Note: the PDK is modified. The flow below ran on ASAP7 with modified .lib files, in which the cells' delays, pin capacitances and power were randomly rescaled. The results are therefore not those of the original ASAP7. The other PDK files (.lef, .gds, wire RC) are unchanged.

<file path="src/rtl/instruction_sequencer_pkg.sv">
// Shared definitions for the fetch/execute sequencer: opcodes, state encoding, field helpers.
package instruction_sequencer_pkg;

   // Sequencer states; HALT is the reset state.
   typedef enum logic [1:0] {
      StHalt  = 2'b00,
      StFetch = 2'b01,
      StImm   = 2'b10,
      StExec  = 2'b11
   } seq_state_e;

   localparam logic [4:0] OpNop  = 5'b00000;
   localparam logic [4:0] OpMov  = 5'b00001;
   localparam logic [4:0] OpImm  = 5'b00010;
   localparam logic [4:0] OpHalt = 5'b11111;

   function automatic logic [4:0] inst_opcode(input logic [7:0] inst);
      return inst[7:3];
   endfunction

   function automatic logic [2:0] inst_reg(input logic [7:0] inst);
      return inst[2:0];
   endfunction

endpackage

</file>
<file path="src/rtl/instruction_sequencer_if.sv">
// Program-memory handshake plus ControlUnit-facing outputs of the sequencer.
interface instruction_sequencer_if #(
   parameter int unsigned ADDR_WIDTH = 8
);
   logic                  run;
   logic                  mem_req;
   logic [ADDR_WIDTH-1:0] mem_addr;
   logic                  mem_ack;
   logic [7:0]            mem_data;
   logic [7:0]            inst;
   logic [7:0]            imm_data;
   logic                  ctrl_rst;
   logic                  exec_strobe;
   logic                  halted;

   // Sequencer side.
   modport master (
      input  run, mem_ack, mem_data,
      output mem_req, mem_addr, inst, imm_data, ctrl_rst, exec_strobe, halted
   );

   // Memory / CPU environment side.
   modport slave (
      output run, mem_ack, mem_data,
      input  mem_req, mem_addr, inst, imm_data, ctrl_rst, exec_strobe, halted
   );
endinterface

</file>
<file path="src/rtl/instruction_sequencer_program_counter.sv">
// Program counter: wraps modulo 2^ADDR_WIDTH, async active-low reset to RESET_PC.
module instruction_sequencer_program_counter #(
   parameter int unsigned          ADDR_WIDTH = 8,
   parameter logic [ADDR_WIDTH-1:0] RESET_PC  = '0
) (
   input  logic                  clk,
   input  logic                  rst,
   input  logic                  inc,
   output logic [ADDR_WIDTH-1:0] pc
);
   logic [ADDR_WIDTH-1:0] pc_q;
   logic [ADDR_WIDTH-1:0] pc_d;

   // Next PC: increment on every accepted memory beat, natural wrap.
   always_comb begin
      pc_d = pc_q;
      if (inc) begin
         pc_d = pc_q + 1'b1;
      end
   end

   // PC register.
   always_ff @(posedge clk or negedge rst) begin
      if (!rst) begin
         pc_q <= RESET_PC;
      end else begin
         pc_q <= pc_d;
      end
   end

   assign pc = pc_q;
endmodule

</file>
<file path="src/rtl/instruction_sequencer.sv">
// Fetch/execute sequencer: owns run/halt state, IR and immediate, drives ControlUnit reset.
module instruction_sequencer
   import instruction_sequencer_pkg::*;
#(
   parameter int unsigned          ADDR_WIDTH  = 8,
   parameter logic [ADDR_WIDTH-1:0] RESET_PC   = '0,
   parameter logic [4:0]           IMM_OPCODE  = OpImm,
   parameter logic [4:0]           HALT_OPCODE = OpHalt
) (
   input  logic                    clk,
   input  logic                    rst,
   instruction_sequencer_if.master bus
);
   seq_state_e            state_q;
   seq_state_e            state_d;
   logic [7:0]            ir_q;
   logic [7:0]            ir_d;
   logic [7:0]            imm_q;
   logic [7:0]            imm_d;
   logic                  fetching;
   logic                  beat;
   logic [ADDR_WIDTH-1:0] pc;

   // A memory beat is only accepted while a request is outstanding.
   assign fetching = (state_q == StFetch) || (state_q == StImm);
   assign beat     = fetching && bus.mem_ack;

   instruction_sequencer_program_counter #(
      .ADDR_WIDTH (ADDR_WIDTH),
      .RESET_PC   (RESET_PC)
   ) u_pc (
      .clk (clk),
      .rst (rst),
      .inc (beat),
      .pc  (pc)
   );

   // State register.
   always_ff @(posedge clk or negedge rst) begin
      if (!rst) begin
         state_q <= StHalt;
      end else begin
         state_q <= state_d;
      end
   end

   // Next-state: HALT opcode skips EXEC, IMM opcode pulls one extra byte.
   always_comb begin
      state_d = state_q;
      unique case (state_q)
         StHalt: begin
            if (bus.run) state_d = StFetch;
         end
         StFetch: begin
            if (bus.mem_ack) begin
               if (inst_opcode(bus.mem_data) == IMM_OPCODE) begin
                  state_d = StImm;
               end else if (inst_opcode(bus.mem_data) == HALT_OPCODE) begin
                  state_d = StHalt;
               end else begin
                  state_d = StExec;
               end
            end
         end
         StImm: begin
            if (bus.mem_ack) state_d = StExec;
         end
         StExec: begin
            state_d = bus.run ? StFetch : StHalt;
         end
         default: state_d = StHalt;
      endcase
   end

   // IR / immediate capture on accepted beats.
   always_comb begin
      ir_d  = ir_q;
      imm_d = imm_q;
      if (beat && (state_q == StFetch)) ir_d  = bus.mem_data;
      if (beat && (state_q == StImm))   imm_d = bus.mem_data;
   end

   // IR and immediate registers.
   always_ff @(posedge clk or negedge rst) begin
      if (!rst) begin
         ir_q  <= 8'h00;
         imm_q <= 8'h00;
      end else begin
         ir_q  <= ir_d;
         imm_q <= imm_d;
      end
   end

   // Outputs decoded from the state register only, so they cannot glitch.
   always_comb begin
      bus.mem_req     = 1'b0;
      bus.ctrl_rst    = 1'b1;
      bus.exec_strobe = 1'b0;
      bus.halted      = 1'b0;
      unique case (state_q)
         StHalt:  bus.halted  = 1'b1;
         StFetch: bus.mem_req = 1'b1;
         StImm:   bus.mem_req = 1'b1;
         StExec: begin
            bus.ctrl_rst    = 1'b0;
            bus.exec_strobe = 1'b1;
         end
         default: bus.halted = 1'b1;
      endcase
   end

   assign bus.mem_addr = pc;
   assign bus.inst     = ir_q;
   assign bus.imm_data = imm_q;
endmodule
</file>
<file path="src/flat_wrapper.sv">
// flat-port wrapper written by rule: the top's interface ports become plain ports
module instruction_sequencer_flat import instruction_sequencer_pkg::*;
#(
   parameter int unsigned          ADDR_WIDTH  = 8,
   parameter logic [ADDR_WIDTH-1:0] RESET_PC   = '0,
   parameter logic [4:0]           IMM_OPCODE  = OpImm,
   parameter logic [4:0]           HALT_OPCODE = OpHalt
)
  (clk, rst, bus_run, bus_mem_ack, bus_mem_data, bus_mem_req, bus_mem_addr, bus_inst, bus_imm_data, bus_ctrl_rst, bus_exec_strobe, bus_halted);
  instruction_sequencer_if #(.ADDR_WIDTH(ADDR_WIDTH)) bus_i ();
  input  logic clk;
  input  logic rst;
  input wire logic [$bits(bus_i.run)-1:0] bus_run;
  input wire logic [$bits(bus_i.mem_ack)-1:0] bus_mem_ack;
  input wire logic [$bits(bus_i.mem_data)-1:0] bus_mem_data;
  output wire logic [$bits(bus_i.mem_req)-1:0] bus_mem_req;
  output wire logic [$bits(bus_i.mem_addr)-1:0] bus_mem_addr;
  output wire logic [$bits(bus_i.inst)-1:0] bus_inst;
  output wire logic [$bits(bus_i.imm_data)-1:0] bus_imm_data;
  output wire logic [$bits(bus_i.ctrl_rst)-1:0] bus_ctrl_rst;
  output wire logic [$bits(bus_i.exec_strobe)-1:0] bus_exec_strobe;
  output wire logic [$bits(bus_i.halted)-1:0] bus_halted;
  assign bus_i.run = bus_run;
  assign bus_i.mem_ack = bus_mem_ack;
  assign bus_i.mem_data = bus_mem_data;
  assign bus_mem_req = bus_i.mem_req;
  assign bus_mem_addr = bus_i.mem_addr;
  assign bus_inst = bus_i.inst;
  assign bus_imm_data = bus_i.imm_data;
  assign bus_ctrl_rst = bus_i.ctrl_rst;
  assign bus_exec_strobe = bus_i.exec_strobe;
  assign bus_halted = bus_i.halted;
  instruction_sequencer #(.ADDR_WIDTH(ADDR_WIDTH), .RESET_PC(RESET_PC), .IMM_OPCODE(IMM_OPCODE), .HALT_OPCODE(HALT_OPCODE)) u_core (.clk(clk), .rst(rst), .bus(bus_i));
endmodule
</file>
<file path="config.mk">
export PLATFORM = asap7
export DESIGN_NAME = instruction_sequencer_flat
export DESIGN_NICKNAME = d
export VERILOG_FILES = /design/src/rtl/instruction_sequencer_pkg.sv /design/src/rtl/instruction_sequencer_if.sv /design/src/rtl/instruction_sequencer_program_counter.sv /design/src/rtl/instruction_sequencer.sv /design/src/flat_wrapper.sv
export SDC_FILE = /design/constraint.sdc
export NUM_CORES = 1
export LEC_CHECK = 0
export BUFFER_PORTS_ARGS = -buffer_cell BUFx3_ASAP7_75t_R
export CAP_MARGIN = 10
export CORE_MARGIN = 1.2
export CORE_UTILIZATION = 30
export CORNER = TC
export DETAILED_ROUTE_END_ITERATION = 6
export GPL_TIMING_DRIVEN = 0
export SETUP_SLACK_MARGIN = 15.0
export SLEW_MARGIN = 25
export SYNTH_ARGS = -nofsm -noshare
export SYNTH_HDL_FRONTEND = slang
export SYNTH_SLANG_ARGS = --single-unit
export TC_NLDM_LIB_FILES = /design/modified/asap7sc7p5t_AO_RVT_TT_nldm_211120.lib /design/modified/asap7sc7p5t_INVBUF_RVT_TT_nldm_220122.lib /design/modified/asap7sc7p5t_OA_RVT_TT_nldm_211120.lib /design/modified/asap7sc7p5t_SIMPLE_RVT_TT_nldm_211120.lib /design/modified/asap7sc7p5t_SEQ_RVT_TT_nldm_220123.lib
</file>
<file path="constraint.sdc">
# times in ps, capacitances in fF
create_clock -name clk -period 315 [get_ports clk]
set_input_delay 0 -clock clk [delete_from_list [all_inputs] [get_ports clk]]
set_output_delay 0 -clock clk [all_outputs]
set_load 10 [all_outputs]
</file>
<file path="asap7_excerpts/config.mk">
# From asap7/config.mk (excerpt)
# The design's config.mk overrides what is set with ?=.
export DONT_USE_CELLS          = *x1p*_ASAP7* *xp*_ASAP7*
export DONT_USE_CELLS          += SDF* ICG*
export IO_PLACER_H             ?= M4
export IO_PLACER_V             ?= M5
export MIN_ROUTING_LAYER       ?= M2
export MIN_CLK_ROUTING_LAYER   ?= M4
export MAX_ROUTING_LAYER       ?= M7
</file>
<file path="asap7_excerpts/tech.lef">
# From asap7/lef/asap7_tech_1x_201209.lef (excerpt)
LAYER M2
  TYPE ROUTING ;
  DIRECTION HORIZONTAL ;
  WIDTH 0.018 ;
  PITCH 0.045 0.036 ;
END M2
LAYER M3
  TYPE ROUTING ;
  DIRECTION VERTICAL ;
  PITCH 0.036 ;
  WIDTH 0.018 ;
END M3
LAYER M4
  TYPE ROUTING ;
  DIRECTION HORIZONTAL ;
  PITCH 0.048 ;
  WIDTH 0.024 ;
END M4
LAYER M5
  TYPE ROUTING ;
  DIRECTION VERTICAL ;
  PITCH 0.048 ;
  WIDTH 0.024 ;
END M5
LAYER M6
  TYPE ROUTING ;
  DIRECTION HORIZONTAL ;
  PITCH 0.064 ;
  WIDTH 0.032 ;
END M6
LAYER M7
  TYPE ROUTING ;
  DIRECTION VERTICAL ;
  PITCH 0.064 ;
  WIDTH 0.032 ;
  TYPE ROUTING ;
  DIRECTION VERTICAL ;
END M7
# From asap7/lef/asap7sc7p5t_28_R_1x_220121a.lef (excerpt)
SITE asap7sc7p5t
  CLASS CORE ;
  SIZE 0.054 BY 0.270 ;
END asap7sc7p5t
</file>
<file path="asap7_excerpts/setRC.tcl">
# From asap7/setRC.tcl (excerpt)
# kohm/um and fF/um, for estimates until the routed wires are extracted.
set_layer_rc -layer M2 -resistance 4.62311E-02 -capacitance 1.84542E-01
set_layer_rc -layer M3 -resistance 3.63251E-02 -capacitance 1.53955E-01
set_layer_rc -layer M4 -resistance 2.03083E-02 -capacitance 1.89434E-01
set_layer_rc -layer M5 -resistance 1.93005E-02 -capacitance 1.71593E-01
set_layer_rc -layer M6 -resistance 1.18619E-02 -capacitance 1.76146E-01
set_layer_rc -layer M7 -resistance 1.25311E-02 -capacitance 1.47030E-01
set_wire_rc -signal -resistance 3.23151E-02 -capacitance 1.73323E-01
set_wire_rc -clock -resistance 5.13971E-02 -capacitance 1.44549E-01
</file>
<file path="asap7_excerpts/modified/cells.lib">
/* modified .lib: these are not the original PDK's values */
/* Excerpt of the modified library that the flow read. It holds, for a selection of cell families,
   the type with the most total area after synthesis of the first run. Some cells of the worst setup
   path after layout of the first run are included. Delay tables are given for some arcs of that
   path, cut to the rows and columns near its slews and loads. The other tables are samples, cut to
   their first index points. All files have the units and conditions of the first. Everything else
   is left out. */
/* /design/modified/asap7sc7p5t_AO_RVT_TT_nldm_211120.lib (modified) */
library (asap7sc7p5t_AO_RVT_TT_nldm_211120) {
  delay_model : table_lookup;
  capacitive_load_unit (1,ff);
  leakage_power_unit : "1pW";
  time_unit : "1ps";
  voltage_unit : "1V";
  input_threshold_pct_fall : 50;
  input_threshold_pct_rise : 50;
  nom_voltage : 0.7;
  output_threshold_pct_fall : 50;
  output_threshold_pct_rise : 50;
  slew_lower_threshold_pct_fall : 10;
  slew_lower_threshold_pct_rise : 10;
  slew_upper_threshold_pct_fall : 90;
  slew_upper_threshold_pct_rise : 90;
  lu_table_template (delay_template_7x7_x1) {
    variable_1 : input_net_transition;
    variable_2 : total_output_net_capacitance;
  }
  cell (AO21x1_ASAP7_75t_R) {
    area : 0.08748;
    leakage_power () {
      value : 124.973;
    }
    pin (Y) {
      direction : output;
      function : "(A1 * A2) + (B)";
      timing () {
        related_pin : "A1";
        timing_sense : positive_unate;
        timing_type : combinational;
        cell_rise (delay_template_7x7_x1) {
          index_1 ("5, 10, 20");
          index_2 ("0.72, 1.44");
          values ( \
            "20.8673, 24.9631", \
            "22.2539, 26.3476", \
            "24.8009, 28.8989" \
          );
        }
      }
    }
    pin (A1) {
      direction : input;
      capacitance : 0.483742;
      rise_capacitance : 0.483742;
      fall_capacitance : 0.476307;
    }
    pin (A2) {
      direction : input;
      capacitance : 0.495917;
      rise_capacitance : 0.495917;
      fall_capacitance : 0.495561;
    }
    pin (B) {
      direction : input;
      capacitance : 0.496541;
      rise_capacitance : 0.491124;
      fall_capacitance : 0.496541;
    }
  }
}
/* /design/modified/asap7sc7p5t_INVBUF_RVT_TT_nldm_220122.lib (modified) */
library (asap7sc7p5t_INVBUF_RVT_TT_nldm_211120) {
  lu_table_template (delay_template_7x7_x1) {
    variable_1 : input_net_transition;
    variable_2 : total_output_net_capacitance;
  }
  power_lut_template (power_template_7x7_x1) {
    variable_1 : input_transition_time;
    variable_2 : total_output_net_capacitance;
  }
  cell (BUFx12f_ASAP7_75t_R) {
    area : 0.26244;
    leakage_power () {
      value : 1596.16;
    }
    pin (Y) {
      direction : output;
      function : "A";
    }
    pin (A) {
      direction : input;
      capacitance : 2.7646;
      rise_capacitance : 2.7646;
      fall_capacitance : 2.76286;
    }
  }
  cell (BUFx4f_ASAP7_75t_R) {
    area : 0.11664;
    pin (Y) {
      direction : output;
      function : "A";
      timing () {
        related_pin : "A";
        timing_sense : positive_unate;
        timing_type : combinational;
        cell_rise (delay_template_7x7_x1) {
          index_1 ("10, 20");
          index_2 ("2.88, 5.76, 11.52, 23.04");
          values ( \
            "27.7551, 32.8441, 42.0986, 59.8937", \
            "32.8133, 37.8406, 47.0397, 64.7211" \
          );
        }
      }
    }
    pin (A) {
      direction : input;
      capacitance : 1.18494;
      rise_capacitance : 1.18494;
      fall_capacitance : 1.18442;
    }
  }
  cell (INVx1_ASAP7_75t_R) {
    area : 0.04374;
    leakage_power () {
      value : 58.8326;
    }
    pin (Y) {
      direction : output;
      function : "!A";
      timing () {
        related_pin : "A";
        timing_sense : negative_unate;
        timing_type : combinational;
        cell_rise (delay_template_7x7_x1) {
          index_1 ("5, 10, 20");
          index_2 ("0.72, 1.44");
          values ( \
            "5.80201, 8.26665", \
            "7.30746, 9.75736", \
            "9.73829, 12.8256" \
          );
        }
      }
      internal_power () {
        related_pin : "A";
        rise_power (power_template_7x7_x1) {
          index_1 ("5, 10");
          index_2 ("0.72, 1.44, 2.88");
          values ( \
            "0.138597, 0.142223, 0.144673", \
            "0.13251, 0.135931, 0.136979" \
          );
        }
      }
    }
    pin (A) {
      direction : input;
      capacitance : 0.588932;
      rise_capacitance : 0.588932;
      fall_capacitance : 0.588665;
    }
  }
}
/* /design/modified/asap7sc7p5t_OA_RVT_TT_nldm_211120.lib (modified) */
library (asap7sc7p5t_OA_RVT_TT_nldm_211120) {
  lu_table_template (delay_template_7x7_x1) {
    variable_1 : input_net_transition;
    variable_2 : total_output_net_capacitance;
  }
  cell (OAI21x1_ASAP7_75t_R) {
    area : 0.11664;
    leakage_power () {
      value : 193.317;
    }
    pin (Y) {
      direction : output;
      function : "(!A1 * !A2) + (!B)";
      timing () {
        related_pin : "A1";
        timing_sense : negative_unate;
        timing_type : combinational;
        cell_rise (delay_template_7x7_x1) {
          index_1 ("5, 10, 20");
          index_2 ("0.72, 1.44, 2.88");
          values ( \
            "11.8813, 15.1586, 21.6628", \
            "13.6259, 16.936, 23.4813", \
            "17.2445, 20.7264, 27.2944" \
          );
        }
      }
    }
    pin (A1) {
      direction : input;
      capacitance : 1.1124;
      rise_capacitance : 1.1124;
      fall_capacitance : 1.09705;
    }
    pin (A2) {
      direction : input;
      capacitance : 0.952497;
      rise_capacitance : 0.952497;
      fall_capacitance : 0.952422;
    }
    pin (B) {
      direction : input;
      capacitance : 1.25069;
      rise_capacitance : 1.24855;
      fall_capacitance : 1.25069;
    }
  }
}
/* /design/modified/asap7sc7p5t_SIMPLE_RVT_TT_nldm_211120.lib (modified) */
library (asap7sc7p5t_SIMPLE_RVT_TT_nldm_211120) {
  lu_table_template (delay_template_7x7_x1) {
    variable_1 : input_net_transition;
    variable_2 : total_output_net_capacitance;
  }
  power_lut_template (power_template_7x7_x1) {
    variable_1 : input_transition_time;
    variable_2 : total_output_net_capacitance;
  }
  cell (AND3x2_ASAP7_75t_R) {
    area : 0.10206;
    leakage_power () {
      value : 266.02;
    }
    pin (Y) {
      direction : output;
      function : "(A * B * C)";
      timing () {
        related_pin : "A";
        timing_sense : positive_unate;
        timing_type : combinational;
        cell_rise (delay_template_7x7_x1) {
          index_1 ("5, 10, 20");
          index_2 ("1.44, 2.88, 5.76");
          values ( \
            "24.4755, 28.3307, 34.7177", \
            "25.6826, 29.632, 36.046", \
            "28.2745, 32.1054, 38.487" \
          );
        }
      }
    }
    pin (A) {
      direction : input;
      capacitance : 0.755786;
      rise_capacitance : 0.754132;
      fall_capacitance : 0.755786;
    }
    pin (B) {
      direction : input;
      capacitance : 0.70503;
      rise_capacitance : 0.70503;
      fall_capacitance : 0.690392;
    }
    pin (C) {
      direction : input;
      capacitance : 0.747666;
      rise_capacitance : 0.747666;
      fall_capacitance : 0.731988;
    }
  }
  cell (NAND2x1_ASAP7_75t_R) {
    area : 0.08748;
    leakage_power () {
      value : 102.184;
    }
    pin (Y) {
      direction : output;
      function : "(!A) + (!B)";
      timing () {
        related_pin : "A";
        timing_sense : negative_unate;
        timing_type : combinational;
        cell_rise (delay_template_7x7_x1) {
          index_1 ("5, 10, 20");
          index_2 ("0.72, 1.44");
          values ( \
            "11.1035, 14.2752", \
            "12.939, 16.2148", \
            "16.8532, 20.0673" \
          );
        }
      }
    }
    pin (A) {
      direction : input;
      capacitance : 0.821852;
      rise_capacitance : 0.821852;
      fall_capacitance : 0.791796;
    }
    pin (B) {
      direction : input;
      capacitance : 0.821975;
      rise_capacitance : 0.82074;
      fall_capacitance : 0.821975;
    }
  }
  cell (NOR2x1_ASAP7_75t_R) {
    area : 0.08748;
    leakage_power () {
      value : 120.632;
    }
    pin (Y) {
      direction : output;
      function : "(!A * !B)";
      timing () {
        related_pin : "A";
        timing_sense : negative_unate;
        timing_type : combinational;
        cell_rise (delay_template_7x7_x1) {
          index_1 ("5, 10");
          index_2 ("0.72, 1.44");
          values ( \
            "7.97669, 10.388", \
            "9.26898, 11.6994" \
          );
        }
      }
      internal_power () {
        related_pin : "B";
        rise_power (power_template_7x7_x1) {
          index_1 ("5, 10, 20");
          index_2 ("0.72, 1.44");
          values ( \
            "0.221239, 0.225574", \
            "0.214224, 0.220896", \
            "0.209408, 0.212964" \
          );
        }
      }
    }
    pin (A) {
      direction : input;
      capacitance : 1.08147;
      rise_capacitance : 1.04084;
      fall_capacitance : 1.08147;
    }
    pin (B) {
      direction : input;
      capacitance : 1.09855;
      rise_capacitance : 1.09855;
      fall_capacitance : 1.09589;
    }
  }
  cell (OR2x2_ASAP7_75t_R) {
    area : 0.08748;
    pin (Y) {
      direction : output;
      function : "(A) + (B)";
      timing () {
        related_pin : "B";
        timing_sense : positive_unate;
        timing_type : combinational;
        cell_fall (delay_template_7x7_x1) {
          index_1 ("40, 80, 160");
          index_2 ("1.44, 2.88");
          values ( \
            "32.2681, 35.6396", \
            "40.4053, 43.9274", \
            "51.5102, 55.3265" \
          );
        }
      }
    }
    pin (A) {
      direction : input;
      capacitance : 0.597926;
      rise_capacitance : 0.58464;
      fall_capacitance : 0.597926;
    }
    pin (B) {
      direction : input;
      capacitance : 0.614502;
      rise_capacitance : 0.614502;
      fall_capacitance : 0.61308;
    }
  }
  cell (OR4x1_ASAP7_75t_R) {
    area : 0.10206;
    leakage_power () {
      value : 119.028;
    }
    pin (Y) {
      direction : output;
      function : "(A) + (B) + (C) + (D)";
    }
    pin (A) {
      direction : input;
      capacitance : 0.703487;
      rise_capacitance : 0.703487;
      fall_capacitance : 0.699148;
    }
    pin (B) {
      direction : input;
      capacitance : 0.651189;
      rise_capacitance : 0.638467;
      fall_capacitance : 0.651189;
    }
    pin (C) {
      direction : input;
      capacitance : 0.646377;
      rise_capacitance : 0.633694;
      fall_capacitance : 0.646377;
    }
    pin (D) {
      direction : input;
      capacitance : 0.669334;
      rise_capacitance : 0.654655;
      fall_capacitance : 0.669334;
    }
  }
  cell (TIEHIx1_ASAP7_75t_R) {
    area : 0.04374;
    leakage_power () {
      value : 0.903138;
    }
    pin (H) {
      direction : output;
      function : "1";
    }
  }
  cell (XNOR2x1_ASAP7_75t_R) {
    area : 0.17496;
    leakage_power () {
      value : 234.671;
    }
    pin (Y) {
      direction : output;
      function : "(A * B) + (!A * !B)";
      timing () {
        related_pin : "A";
        timing_sense : positive_unate;
        timing_type : combinational;
        when : "B";
        cell_rise (delay_template_7x7_x1) {
          index_1 ("5, 10");
          index_2 ("0.72, 1.44, 2.88");
          values ( \
            "16.7731, 18.6639, 21.6811", \
            "18.0222, 19.8299, 22.9164" \
          );
        }
      }
    }
    pin (A) {
      direction : input;
      capacitance : 1.29163;
      rise_capacitance : 1.26341;
      fall_capacitance : 1.29163;
    }
    pin (B) {
      direction : input;
      capacitance : 1.2889;
      rise_capacitance : 1.27962;
      fall_capacitance : 1.2889;
    }
  }
}
/* /design/modified/asap7sc7p5t_SEQ_RVT_TT_nldm_220123.lib (modified) */
library (asap7sc7p5t_SEQ_RVT_TT_nldm_220123) {
  lu_table_template (delay_template_7x7) {
    variable_1 : input_net_transition;
    variable_2 : total_output_net_capacitance;
  }
  power_lut_template (passive_power_template_7x1) {
    variable_1 : input_transition_time;
  }
  cell (DFFASRHQNx1_ASAP7_75t_R) {
    area : 0.37908;
    leakage_power () {
      value : 366.465;
    }
    pin (QN) {
      direction : output;
      function : "IQN";
      timing () {
        related_pin : "CLK";
        timing_sense : non_unate;
        timing_type : rising_edge;
        cell_fall (delay_template_7x7) {
          index_1 ("20, 40, 80, 160");
          index_2 ("2.88, 5.76, 11.52, 23.04");
          values ( \
            "81.706, 96.8836, 121.316, 165.13", \
            "88.1105, 103.293, 127.742, 171.523", \
            "97.4, 112.586, 137.04, 180.832", \
            "110.067, 125.254, 149.687, 193.487" \
          );
        }
      }
    }
    pin (CLK) {
      direction : input;
      capacitance : 0.546221;
      rise_capacitance : 0.546221;
      fall_capacitance : 0.544093;
      internal_power () {
        when : "(!D * !RESETN * !SETN * !QN)";
        rise_power (passive_power_template_7x1) {
          index_1 ("5, 10, 20");
          values ( \
            "0.253663, 0.250903, 0.246267" \
          );
        }
      }
    }
    pin (D) {
      direction : input;
      capacitance : 0.662781;
      rise_capacitance : 0.662781;
      fall_capacitance : 0.659331;
    }
    pin (RESETN) {
      direction : input;
      capacitance : 0.872952;
      rise_capacitance : 0.872952;
      fall_capacitance : 0.870042;
    }
    pin (SETN) {
      direction : input;
      capacitance : 1.27375;
      rise_capacitance : 1.27114;
      fall_capacitance : 1.27375;
    }
    ff (IQN,IQNN) {
      clear : "!SETN";
      clocked_on : "CLK";
      next_state : "!D";
      preset : "!RESETN";
    }
  }
}
</file>
The following results are with the modified .lib, not the original.
# Word-level counts from Yosys, hierarchy flattened
# Index checks and enable logic that the tools add are counted.
# word_totals
input_bits	12
word_cells	31
output_inout_bits	28
reg_bits	26
# classes
n_reduce_logical	7
mux	11
n_eq_ne	8
addsub	1
# ops
operator	n
$mux 2	5
$add 8x1->8 const B	1
$pmux 2 s4	1
$ne 2x2->1 const B	3
$eq 5x2->1 const B	1
$eq 5x5->1 const B	1
$mux 1	5
$eq 2x2->1 const B	2
$logic_and 1x1->1	3
$reduce_and 3->1	1
$eq 2x1->1 const B	1
$logic_not 2->1	1
$reduce_or 2->1	1
$logic_or 1x1->1	1

# Logic depth before layout (Yosys ltp)
# Gate-level depths: netlist of the first run.
# depth
ltp_word	5
depth_mapped	6
ltp_nobuf	4

# Cells and area by module
# From an unflattened synthesis of the first run, not the netlist that was laid out.
# unflattened
cells_unflattened	128
hier_area_um2	19.391
# by_module_without_submodules
mod	area_each_um2	seq_area_each_um2	cells_per_inst	n_inst
instruction_sequencer	13.589	6.823	92	1
instruction_sequencer_program_counter	5.803	3.033	36	1

# Least setup slack after synthesis of the first run
# OpenSTA, ideal clock, no wires.
# synth_path
path_kind	reg2reg
from	register u_core.state_q[0]
to	register u_core.u_pc.pc_q[5] (netlist: u_core.u_pc.pc[5])
slack_ps	51.4
path_stages_with_launch	5
setup_time_ps	31.3
t_arrival_ps	232.3
required_ps	283.7
period_less_slack_ps	263.6
n_path_buf	0
path_cell_list	DFFASRHQNx1 XNOR2x1 OR4x2 OR4x1 XNOR2x1
# synth_between
elab_chain_cells	3
word_cells_on_any_way	4
classes_between	2 x eq/ne; 2 x reduce/logical
# synth_rtl
item	line	text
start, declared	instruction_sequencer.sv:14	seq_state_e state_q;
start signal, assigned	instruction_sequencer.sv:41	state_q <= StHalt;
start signal, assigned	instruction_sequencer.sv:43	state_q <= state_d;
$eq 2x1->1 / $eq 2x2->1 (equally long branches)	instruction_sequencer.sv:25	assign fetching = (state_q == StFetch) || (state_q == StImm);
$logic_or 1x1->1 (*)	instruction_sequencer.sv:25	
$logic_and 1x1->1 (*)	instruction_sequencer.sv:26	assign beat = fetching && bus.mem_ack;
end signal, assigned	instruction_sequencer_program_counter.sv:27	pc_q <= pc_d;
end, declared	instruction_sequencer_program_counter.sv:11	logic [ADDR_WIDTH-1:0] pc_q;
# Every way passes the cells marked *; elsewhere a longest branch is shown, timed or not.
# A chain may end at the register's enable or synchronous reset.

# Worst setup path in the final report of the first run
# layout_path
from	register u_core.state_q[0]
to	output bus_exec_strobe
# layout_between
elab_chain_cells	2
# layout_rtl
item	line	text
$eq 2x2->1	instruction_sequencer.sv:100	unique case (state_q)
$mux 1	instruction_sequencer.sv:100	
end, declared	flat_wrapper.sv:21	output wire logic [$bits(bus_i.exec_strobe)-1:0] bus_exec_strobe;
# Every way passes these cells.

# Cells and area after synthesis of the first run, for the excerpt's cell types
# synth_cell_usage
cell_type	n	area_um2
DFFASRHQNx1	26	9.856
NOR2x1	17	1.487
INVx1	29	1.268
AO21x1	13	1.137
BUFx12f	4	1.050
XNOR2x1	4	0.700
OR4x1	3	0.306
NAND2x1	3	0.262
OAI21x1	2	0.233
AND3x2	2	0.204
OR2x2	1	0.087
TIEHIx1	1	0.044
types not in the excerpt (11)	20	2.070
total	125	18.706

# Cell delays on the worst setup path of the routed design of the first run
# With extracted wires. A load is pins plus wire; the timer also models wire resistance, so a delay can differ from the table's value at that load.
# layout_path_start
path_kind	reg2out
launch_clk_at_ps	82.0
# layout_arcs
cell_type	arc	edge_in_out	wire_delay_in_ps	input_transition_ps	fanout	output_load_fF	cell_delay_ps
DFFASRHQNx1	CLK -> QN	rise -> fall	0.0	70.0	7	6.61	113.5
OR2x2	B -> Y	fall -> fall	1.1	72.5	3	2.08	40.4
INVx1	A -> Y	fall -> rise	0.1	14.9	1	1.23	10.4
BUFx4f	A -> Y	rise -> rise	0.1	12.6	1	10.21	40.6
# layout_path_end
t_arrival_ps	289.4
required_ps	315.0
slack_ps	25.6

The following results are with the modified .lib, not the original.
==> run summary, run 1 <==
=================================================================================
Floorplan Core Area                                                     59.19 µm²
Detail Route M3 WL                                                         164 µm
Area contributors post-synth                                         DFFASRHQNx1_ASAP7_75t_R 53%, NOR2x1_ASAP7_75t_R 8.0%, INVx1_ASAP7_75t_R 6.8%
Peak clock frequency supported by timing                                3.456 GHz
Die W                                                                    10.30 µm
DRT M2 WL                                                                  156 µm
Worst reg2reg setup slack                                                   31 ps
Final worst-path cycle share                                               0.9187
Share of cells above drive strength 1                                      0.4234
Synth area leader                                                    DFFASRHQNx1_ASAP7_75t_R
Clock Path Buffers                                                              2
Post-route non-filler standard cell count                                     278
Number of placed instances, taps included                                     245
Smallest hold slack                                                      2.844 ps
Psw                                                                      395.2 µW
Design Area, Final                                                      27.34 µm²
Router iterations before antenna repair                                         4
DR DRC count                                                                    0
Global-route wire length before repair                                     619 µm
P_int                                                                    363.5 µW
Clk slew on worst S/H paths                                                 70 ps
Clock sink total                                                               26
Maximum number of pins on one net before global-route repair                   27
Placed Instance Area                                                    24.84 µm²
Post-synthesis instance total                                                 125
Layout Area Growth over Synthesis                                          46.14%
Clock tree from TritonCTS                                                   built
Warnings from Yosys                                                             1
Count of final max-slew check failures                                          0
Worst relative slew slack                                                  0.3918
Max-cap violations                                                              0
Slew at the pin with the worst max-slew slack                            194.6 ps
Post-synthesis async set-or-reset flop share                                1.000
Total routed wirelength                                                    370 µm
Mean area per synthesized cell                                         0.1496 µm²
Result of the run                                                    complete, no violations
Number of buffers inserted during clock tree synthesis                          3
Primary FF master, synth                                             DFFASRHQNx1_ASAP7_75t_R
Maximum level of the CTS H-tree                                                 1
Final Net Count                                                               236
Row Count                                                                      28
Maximum fanout along the worst path                                             7
Die area                                                                106.0 µm²
Via density per instance                                                    4.989
Commonest cells post-synth                                           29 x INVx1_ASAP7_75t_R, 26 x DFFASRHQNx1_ASAP7_75t_R, 17 x NOR2x1_ASAP7_75t_R, 13 x AO21x1_ASAP7_75t_R
Placer congestion estimate                                                 0.5255
Clock share of power                                                        0.054
Detailed-placement wirelength estimate                                   269.5 µm
Number of flip-flops and latches in the synthesized netlist                    26
Most instantiated library cell after synthesis                       INVx1_ASAP7_75t_R
Part of the total power dissipated in combinational logic                   0.669
Arrival time of the worst setup path                                       289 ps
Number of global-route vias before repair                                    1329
Final setup viols                                                               0
Classification of the worst setup path                               flop to output pin
Clock period minus worst slack                                           289.4 ps
M4 wire len                                                                 27 µm
Antenna diode instance count                                                    0
Post-synth design cell area                                             18.71 µm²
Layout Skew                                                              7.381 ps
Data required time at the worst endpoint                                   315 ps
Clock latency of the later-clocked register in the worst-skew pair          82 ps
Starting density of the core                                               0.3160
Top Ports                                                                      40
Share of the synthesized area in the top cell type                         0.5269
P per Cell Area                                                      27750 mW/mm²
Routed wire length per instance                                          1.331 µm
Sw Share                                                                   0.5209
GR Util All Layers                                                        0.04374
Final Hold Vio Count                                                            0
Sequential cell area fraction in the yosys report                          0.5269
ANT nets after route                                                            0
Die Ht                                                                   10.30 µm
Setup repair after global routing missed its margin                          true
Buffers added on ports                                                         39
Critical path launch point type                                              flop
Sort of element at the end of the critical path                        output pin
Distinct cell type count after synthesis                                       23
Accumulated negative setup slack                                             0 ps
Via count                                                                    1387
Reported leakage power                                                   30.69 nW
Total gr overflow                                                               0
Class of the tightest hold or removal check                          input pin to flop
Total design power                                                       758.7 µW
Share of power burned in registers                                          0.278
Top layer used by detailed routing                                             M5
Starting DRT DRC Count                                                         19
Cell at the root of the clock tree                                   BUFx2_ASAP7_75t_R
Largest vdd supply drop                                                0.004391 V
# fillers                                                                     323
=================================================================================
[repair_timing]
item / 4_1_cts / 5_1_grt
hold buffers: 28 / 2
setup buffers: 0 / 0
endpoints found under the setup margin: 0 / 2
hold endpoints to repair: 52 / 12
resized for setup: 0 / 3
[metal layers]
metal	track usage	vias to the layer above
M7	0	-
M6	0	0
M5	0.02236	0
M4	0.01153	21
M3	0.07783	81
M2	0.1031	742
M1	-	543
[power groups by stage]
stage                     combinational, mW  clock, mW  sequential, mW
final                                 0.507     0.0408           0.211
after CTS                             0.505     0.0420           0.211
after global placement                0.496          0           0.214
after floorplan                       0.392          0           0.208
after global routing                  0.525     0.0439           0.215
after detailed placement              0.499          0           0.214
[cell type report]
| type | count | area [µm²] | area share |
|---|---|---|---|
| Timing Repair Buffer | 69 | 5.686 | 0.2080 |
| Clock buffer | 3 | 0.2187 | 0.008000 |
| Multi-Input combinational cell | 63 | 6.371 | 0.2331 |
| Buffer | 4 | 1.050 | 0.03840 |
| Inverter | 31 | 1.385 | 0.05067 |
| Sequential cell | 26 | 9.856 | 0.3605 |
| Tap cell | 56 | 1.633 | 0.05973 |
| Tie cell | 26 | 1.137 | 0.04160 |
[cell families (layout without fill, tap and decap cells)]
family	after synthesis	count (layout)	share of synthesized area
and+or+nand+nor	35	35	0.1715
buffers and inverters	35	107	0.1302
DFF	26	26	0.5269
AOI/OAI and AO/OA	22	22	0.1146
xor gates and xnor gates	6	6	0.05456
other	1	26	0.002338
[critical path, stage by stage (launching register included)]
cell and delay, ps:
DFFASRHQNx1_ASAP7_75t_R 113, OR2x2_ASAP7_75t_R 40, INVx1_ASAP7_75t_R 10, BUFx4f_ASAP7_75t_R 41
[path summary, 6_finish.rpt]
check	from	end	cells past startpoint
max in group asynchronous	rst	u_core.bus.imm_data[3]	4
worst min register to register	u_core.u_pc.pc[7]	u_core.u_pc.pc[7]	2
worst max-delay path	u_core.state_q[0]	bus_exec_strobe	3
worst max register to register	u_core.state_q[0]	u_core.u_pc.pc[5]	4
min in group asynchronous	rst	u_core.u_pc.pc[7]	4
worst min-delay path	bus_mem_data[5]	u_core.bus.inst[5]	4
[metrics by stage]
step                setup WS (ps)    util
CTS                         15.90  0.4579
detailed placement          43.77  0.4197
global route                12.94  0.4618
global placement            46.31  0.4197
finish                      25.61  0.4618
floorplan                   51.38       -
[cell usage in the layout (no fill, tap or decap), drive strengths merged]
cell       netlist  layout
BUF              4      76
INV             31      31
DFFASRHQN       26      26
TIEHI            1      26
NOR2            17      17
AO21            16      16
XNOR2            6       6
OR4              5       5
NAND2            3       3
OR3              3       3
AND3             3       3
OA21             2       2
OAI21            2       2
AND2             2       2
OR2              1       1
AND4             1       1
OA211            1       1
AO22             1       1
Power figures use the tool's default switching activity.
==> run 2: changes to the inputs <==
--- a/config.mk
+++ b/config.mk
@@ -12,6 +12,7 @@
 export CORNER = TC
 export DETAILED_ROUTE_END_ITERATION = 6
 export GPL_TIMING_DRIVEN = 0
+export RECOVER_POWER = 50
 export SETUP_SLACK_MARGIN = 15.0
 export SLEW_MARGIN = 25
 export SYNTH_ARGS = -nofsm -noshare
The following results are with the modified .lib, not the original.
==> run 2 against run 1 <==
Die area stayed put. Worst hold slack is the same. Via count is 0.22% higher. Worst setup slack unchanged. Global-route usage stayed put. Critical path depth unchanged. Combinational power shrank 2%. Critical path type unchanged. Largest power group unchanged.
==> run summary, run 2 (synthesized netlist as in run 1, its figures left out) <==
=================================================================================
Result of the run                                                    complete, no violations   unchanged
Via count                                                                    1390   was 1387
Clock tree from TritonCTS                                                   built   unchanged
Arrival time of the worst setup path                                       289 ps   about the same
Most frequent cells in the layout                                    47 x BUFx2_ASAP7_75t_R, 29 x INVx1_ASAP7_75t_R, 26 x DFFASRHQNx1_ASAP7_75t_R, 26 x TIEHIx1_ASAP7_75t_R, 23 x BUFx3_ASAP7_75t_R   was 37 x BUFx3_ASAP7_75t_R, 33 x BUFx2_ASAP7_75t_R, 29 x INVx1_ASAP7_75t_R
DR DRC count                                                                    0   unchanged
Psw                                                                      394.2 µW   was 395.2 µW
Slowest stage cell on the critical path                              DFFASRHQNx1_ASAP7_75t_R   unchanged
Class of the tightest hold or removal check                          input pin to flop   unchanged
Most common library cell in the layout ignoring fill and taps        BUFx2_ASAP7_75t_R   was BUFx3_ASAP7_75t_R
Maximum level of the CTS H-tree                                                 1   unchanged
P_int                                                                    354.2 µW   was 363.5 µW
Top Ports                                                                      40   unchanged
Clock latency of the later-clocked register in the worst-skew pair          82 ps   about the same
Cell at the root of the clock tree                                   BUFx2_ASAP7_75t_R   unchanged
Worst relative slew slack                                                  0.3837   was 0.3918
Layout Area Growth over Synthesis                                          45.05%   was 46.14%
Part of the total power dissipated in combinational logic                   0.664   was 0.669
Setup repair after global routing missed its margin                          true   unchanged
Max-cap violations                                                              0   unchanged
Clk slew on worst S/H paths                                                 70 ps   about the same
Count of final max-slew check failures                                          0   unchanged
Total routed wirelength                                                    371 µm   was 370 µm
Antenna diode instance count                                                    0   unchanged
Die W                                                                    10.30 µm   unchanged
Clock Path Buffers                                                              2   unchanged
Data required time at the worst endpoint                                   315 ps   about the same
Final Net Count                                                               236   unchanged
Max stage delay on crit path                                               113 ps   about the same
Reported leakage power                                                   29.73 nW   was 30.69 nW
Number of global-route vias before repair                                    1329   unchanged
Layout Skew                                                              7.381 ps   unchanged
Starting DRT DRC Count                                                         19   unchanged
Share of power burned in registers                                          0.281   was 0.278
ANT nets after route                                                            0   unchanged
Buffers added on ports                                                         39   unchanged
Clock share of power                                                        0.055   was 0.054
Final worst-path cycle share                                               0.9187   unchanged
Maximum fanout along the worst path                                             7   unchanged
Peak clock frequency supported by timing                                3.456 GHz   unchanged
Classification of the worst setup path                               flop to output pin   unchanged
P per Cell Area                                                      27580 mW/mm²   was 27750 mW/mm²
Largest vdd supply drop                                                0.004377 V   was 0.004391 V
Via density per instance                                                    5.000   was 4.989
Crit path cell chain                                                 OR2x2, INVx1, BUFx4f   unchanged
Detailed-placement wirelength estimate                                   269.5 µm   unchanged
Die Ht                                                                   10.30 µm   unchanged
Final Hold Vio Count                                                            0   unchanged
Global-route wire length before repair                                     619 µm   unchanged
Number of placed instances, taps included                                     245   unchanged
Floorplan Core Area                                                     59.19 µm²   unchanged
GR Util All Layers                                                        0.04374   unchanged
Final setup viols                                                               0   unchanged
Number of buffers inserted during clock tree synthesis                          3   unchanged
Router iterations before antenna repair                                         4   unchanged
Placer congestion estimate                                                 0.5255   unchanged
Critical path launch point type                                              flop   unchanged
Share of cells above drive strength 1                                      0.4234   unchanged
Sort of element at the end of the critical path                        output pin   unchanged
Accumulated negative setup slack                                             0 ps   unchanged
Post-route non-filler standard cell count                                     278   unchanged
Critical path buffers and inverters                                             2   unchanged
Row Count                                                                      28   unchanged
Clock sink total                                                               26   unchanged
Maximum number of pins on one net before global-route repair                   27   unchanged
Post CTS Setup Buffer Count                                                     0   unchanged
Routed wire length per instance                                          1.335 µm   was 1.331 µm
Starting density of the core                                               0.3160   unchanged
Smallest hold slack                                                      2.844 ps   unchanged
Clock period minus worst slack                                           289.4 ps   unchanged
Kind of cell with the highest combined delay on the critical path      flip-flops   unchanged
Die area                                                                106.0 µm²   unchanged
Slew at the pin with the worst max-slew slack                            197.2 ps   was 194.6 ps
Total gr overflow                                                               0   unchanged
Sw Share                                                                   0.5267   was 0.5209
=================================================================================
[run 2: layer usage]
metal / up-vias / track usage / share of wire / routed length [µm]
M1: 543 / - / - / -
M2: 745 / 0.1031 / 0.42 / 157
M3: 81 / 0.07783 / 0.44 / 164
M4: 21 / 0.01153 / 0.073 / 27
M5: 0 / 0.02236 / 0.057 / 21
M6: 0 / 0 / 0 / 0
M7: - / 0 / 0 / 0
[run 2: through the flow]
step                total power, mW  area [µm²]    util  setup WS, ps
CTS                          0.7582       27.10  0.4579         15.90
floorplan                    0.5999       19.80       -         51.38
global route                 0.7734       27.13  0.4584         12.94
detailed placement           0.7130       24.84  0.4197         43.77
global placement             0.7102       24.84  0.4197         46.31
finish                       0.7484       27.13  0.4584         25.61
[run 2: path summary, 6_finish.rpt]
kind                              startpoint                  to  slack (ps)  cells past startpoint
max reg2reg                u_core.state_q[0]   u_core.u_pc.pc[5]          31                      4
max in group asynchronous                rst   u_core.u_pc.pc[1]         246                      4
max                        u_core.state_q[0]     bus_exec_strobe          26                      3
min reg2reg                u_core.u_pc.pc[7]   u_core.u_pc.pc[7]          67                      2
min                          bus_mem_data[5]  u_core.bus.inst[5]           3                      4
min in group asynchronous                rst   u_core.u_pc.pc[7]          27                      4
[run 2: power by group through the flow]
stage                     Sequential, mW  Clock (mW)  Combinational (mW)
after detailed placement           0.214           0               0.499
after global routing               0.215      0.0439               0.515
after CTS                          0.211      0.0420               0.505
final                              0.211      0.0408               0.497
after global placement             0.214           0               0.496
after floorplan                    0.208           0               0.392
[run 2: cell type report]
type / instances / area (µm²)
timing repair buffer: 69 / 5.482
fill: 332 / 32.06
sequential: 26 / 9.856
inverter: 31 / 1.385
tap: 56 / 1.633
buffer: 4 / 1.050
clock buffer: 3 / 0.2187
multi-input combinational: 63 / 6.371
tie: 26 / 1.137
[run 2: what timing repair did]
action                                  in CTS  in global routing
hold buffers                                28                  2
endpoints found under the setup margin       0                  2
endpoints found under the hold margin       52                 12
gates resized for setup                      0                  3
[run 2: tightest hold or removal path, stage by stage]
cell                delay, ps
BUFx2_ASAP7_75t_R          23
BUFx3_ASAP7_75t_R          28
BUFx2_ASAP7_75t_R          33
AO21x1_ASAP7_75t_R         29
==> run 3: changes to the inputs <==
--- a/config.mk
+++ b/config.mk
@@ -11,7 +11,6 @@
 export CORE_UTILIZATION = 30
 export CORNER = TC
 export DETAILED_ROUTE_END_ITERATION = 6
-export GPL_TIMING_DRIVEN = 0
 export RECOVER_POWER = 50
 export SETUP_SLACK_MARGIN = 15.0
 export SLEW_MARGIN = 25
The following results are with the modified .lib, not the original.
==> run 3 against run 2 <==
Clock skew is 2.0 ps higher. Global-route usage hardly changed. Die area stayed put. Flip-flop and latch count stayed put. Core utilization is 0.49 points lower. Final area is 1.1% lower. Power is 0.93% higher. Fmax is 2.3% lower. Worst hold slack better by 0.43 ps. Sequential power hardly changed. Critical path depth is 1 higher. First-iteration DRC count is 37% lower. Highest routed layer unchanged.
==> run summary, run 3 (synthesized netlist as in run 1, its figures left out) <==
=================================================================================
Worst reg2reg setup slack                                                   19 ps   was 31 ps
P per Cell Area                                                      28140 mW/mm²   was 27580 mW/mm²
Design Area, Final                                                      26.84 µm²   was 27.13 µm²
Starting density of the core                                               0.3160   unchanged
Post-route non-filler standard cell count                                     284   was 278
Final worst-path cycle share                                               0.9400   was 0.9187
Post-route core utilization                                                0.4534   was 0.4584
GR Util All Layers                                                        0.04336   was 0.04374
Starting DRT DRC Count                                                         12   was 19
Total gr overflow                                                               0   unchanged
Total design power                                                       755.4 µW   was 748.4 µW
Final Hold Vio Count                                                            0   unchanged
Antenna diode instance count                                                    0   unchanged
Clock Path Buffers                                                              2   unchanged
Worst reg2reg startpoint                                             u_core.state_q[0]   unchanged
Final setup viols                                                               0   unchanged
Destination of the worst register-to-register timing path            u_core.bus.inst[5]   was u_core.u_pc.pc[5]
Startpoint of the most critical hold path                             bus_mem_ack   was bus_mem_data[5]
Die area                                                                106.0 µm²   unchanged
Cell at the root of the clock tree                                   BUFx2_ASAP7_75t_R   unchanged
Final WS setup                                                           18.90 ps   was 25.61 ps
Worst relative slew slack                                                  0.3710   was 0.3837
Most frequent cells in the layout                                    54 x BUFx2_ASAP7_75t_R, 29 x INVx1_ASAP7_75t_R, 26 x DFFASRHQNx1_ASAP7_75t_R, 26 x TIEHIx1_ASAP7_75t_R, 25 x BUFx3_ASAP7_75t_R   was 47 x BUFx2_ASAP7_75t_R, 29 x INVx1_ASAP7_75t_R, 26 x DFFASRHQNx1_ASAP7_75t_R, 26 x TIEHIx1_ASAP7_75t_R, 23 x BUFx3_ASAP7_75t_R
Routed wire length per instance                                          1.289 µm   was 1.335 µm
Slew at the pin with the worst max-slew slack                            201.3 ps   was 197.2 ps
Row Count                                                                      28   unchanged
Share of cells above drive strength 1                                      0.4342   was 0.4234
Top Ports                                                                      40   unchanged
DR DRC count                                                                    0   unchanged
Placer congestion estimate                                                 0.5057   was 0.5255
Floorplan Core Area                                                     59.19 µm²   unchanged
Worst setup timing slack at the placement stage                          46.14 ps   was 43.77 ps
Global-route wire length before repair                                     609 µm   was 619 µm
Total routed wirelength                                                    366 µm   was 371 µm
Max-cap violations                                                              0   unchanged
Router iterations before antenna repair                                         3   was 4
Count of final max-slew check failures                                          0   unchanged
Worst-case reg-to-reg path depth                                                4   unchanged
Post CTS Setup Buffer Count                                                     0   unchanged
Buffers added on ports                                                         39   unchanged
Detailed-placement wirelength estimate                                   255.5 µm   was 269.5 µm
Via density per instance                                                    4.792   was 5.000
Accumulated negative setup slack                                             0 ps   unchanged
Layout Skew                                                              9.401 ps   was 7.381 ps
Reported leakage power                                                   26.39 nW   was 29.73 nW
Result of the run                                                    complete, no violations   unchanged
Die W                                                                    10.30 µm   unchanged
Clock tree from TritonCTS                                                   built   unchanged
Setup repair after global routing missed its margin                          true   unchanged
Maximum level of the CTS H-tree                                                 1   unchanged
End point of the worst hold path                                     u_core.u_pc.pc[0]   was u_core.bus.inst[5]
Hold Path Depth                                                                 5   was 4
Die Ht                                                                   10.30 µm   unchanged
Via count                                                                    1361   was 1390
Clock sink total                                                               26   unchanged
Clk slew on worst S/H paths                                                 78 ps   was 70 ps
Maximum fanout along the worst path                                            17   was 7
Sort of element at the end of the critical path                              flop   was output pin
Layout Area Growth over Synthesis                                          43.49%   was 45.05%
Clock period minus worst slack                                           296.1 ps   was 289.4 ps
Critical path launch point type                                              flop   unchanged
Final Net Count                                                               241   was 236
Peak clock frequency supported by timing                                3.377 GHz   was 3.456 GHz
Number of buffers inserted during clock tree synthesis                          3   unchanged
Largest vdd supply drop                                                0.004640 V   was 0.004377 V
Class of the tightest hold or removal check                          input pin to flop   unchanged
Data required time at the worst endpoint                                   390 ps   was 315 ps
Number of global-route vias before repair                                    1270   was 1329
Maximum number of pins on one net before global-route repair                   27   unchanged
Arrival time of the worst setup path                                       371 ps   was 289 ps
Most common library cell in the layout ignoring fill and taps        BUFx2_ASAP7_75t_R   unchanged
Placed Instance Area                                                    23.79 µm²   was 24.84 µm²
ANT nets after route                                                            0   unchanged
Clock latency of the later-clocked register in the worst-skew pair          85 ps   was 82 ps
Number of placed instances, taps included                                     241   was 245
Classification of the worst setup path                               flop to flop   was flop to output pin
Smallest hold slack                                                      3.269 ps   was 2.844 ps
=================================================================================
run 3: changes by cell type in the layout (fill, tap and decap cells not counted):
cell                 delta
BUFx2_ASAP7_75t_R       +7
BUFx12f_ASAP7_75t_R     -4
BUFx3_ASAP7_75t_R       +2
AND3x1_ASAP7_75t_R      +1
AND3x2_ASAP7_75t_R      -1
INVx4_ASAP7_75t_R       +1
run 3: worst max path at each step:
stage	cells after the start	slack (ps)	start	to
finish	4	19	u_core.state_q[0]	u_core.bus.inst[5]
global route	3	9	u_core.state_q[1]	u_core.bus.inst[5]
CTS	3	15	u_core.state_q[0]	bus_mem_req
detailed placement	4	46	u_core.state_q[0]	u_core.u_pc.pc[5]
global placement	4	50	u_core.state_q[0]	u_core.u_pc.pc[5]
floorplan	4	51	u_core.state_q[0]	u_core.u_pc.pc[5]
run 3: power breakdown:
part	internal, mW	switching [mW]	total, mW
combinational	0.183	0.318	0.501
clock	0.0118	0.0340	0.0458
sequential	0.163	0.0465	0.209
total	0.357	0.398	0.755
run 3: timing repair:
item	4_1_cts	5_1_grt
setup endpoints to repair	1	3
endpoints found under the hold margin	52	0
resized for setup	1	3
gates cloned	0	0
hold buffers	39	0
pin swaps	0	1
run 3: per-layer routing:
metal  vias up  track usage  wire length (µm)
M1         554            -                 -
M2         715       0.1008               156
M3          74      0.07868               165
M4          18      0.01153                23
M5           0      0.02159                21
M6           0            0                 0
M7           -            0                 0
run 3: critical path, cell delays in order (launching register included):
cell                     delay (ps)
DFFASRHQNx1_ASAP7_75t_R         113
INVx2_ASAP7_75t_R                16
AND3x1_ASAP7_75t_R               76
AO21x1_ASAP7_75t_R               46
BUFx2_ASAP7_75t_R                31
run 3: layout make-up:
type	count	area, µm²
multi-input combinational	63	6.357
fill	370	32.35
timing repair buffer	78	6.167
inverter	31	1.385
tie	26	1.137
tap	56	1.633
clock buffer	3	0.2187
clock inverter	1	0.08748
sequential	26	9.856
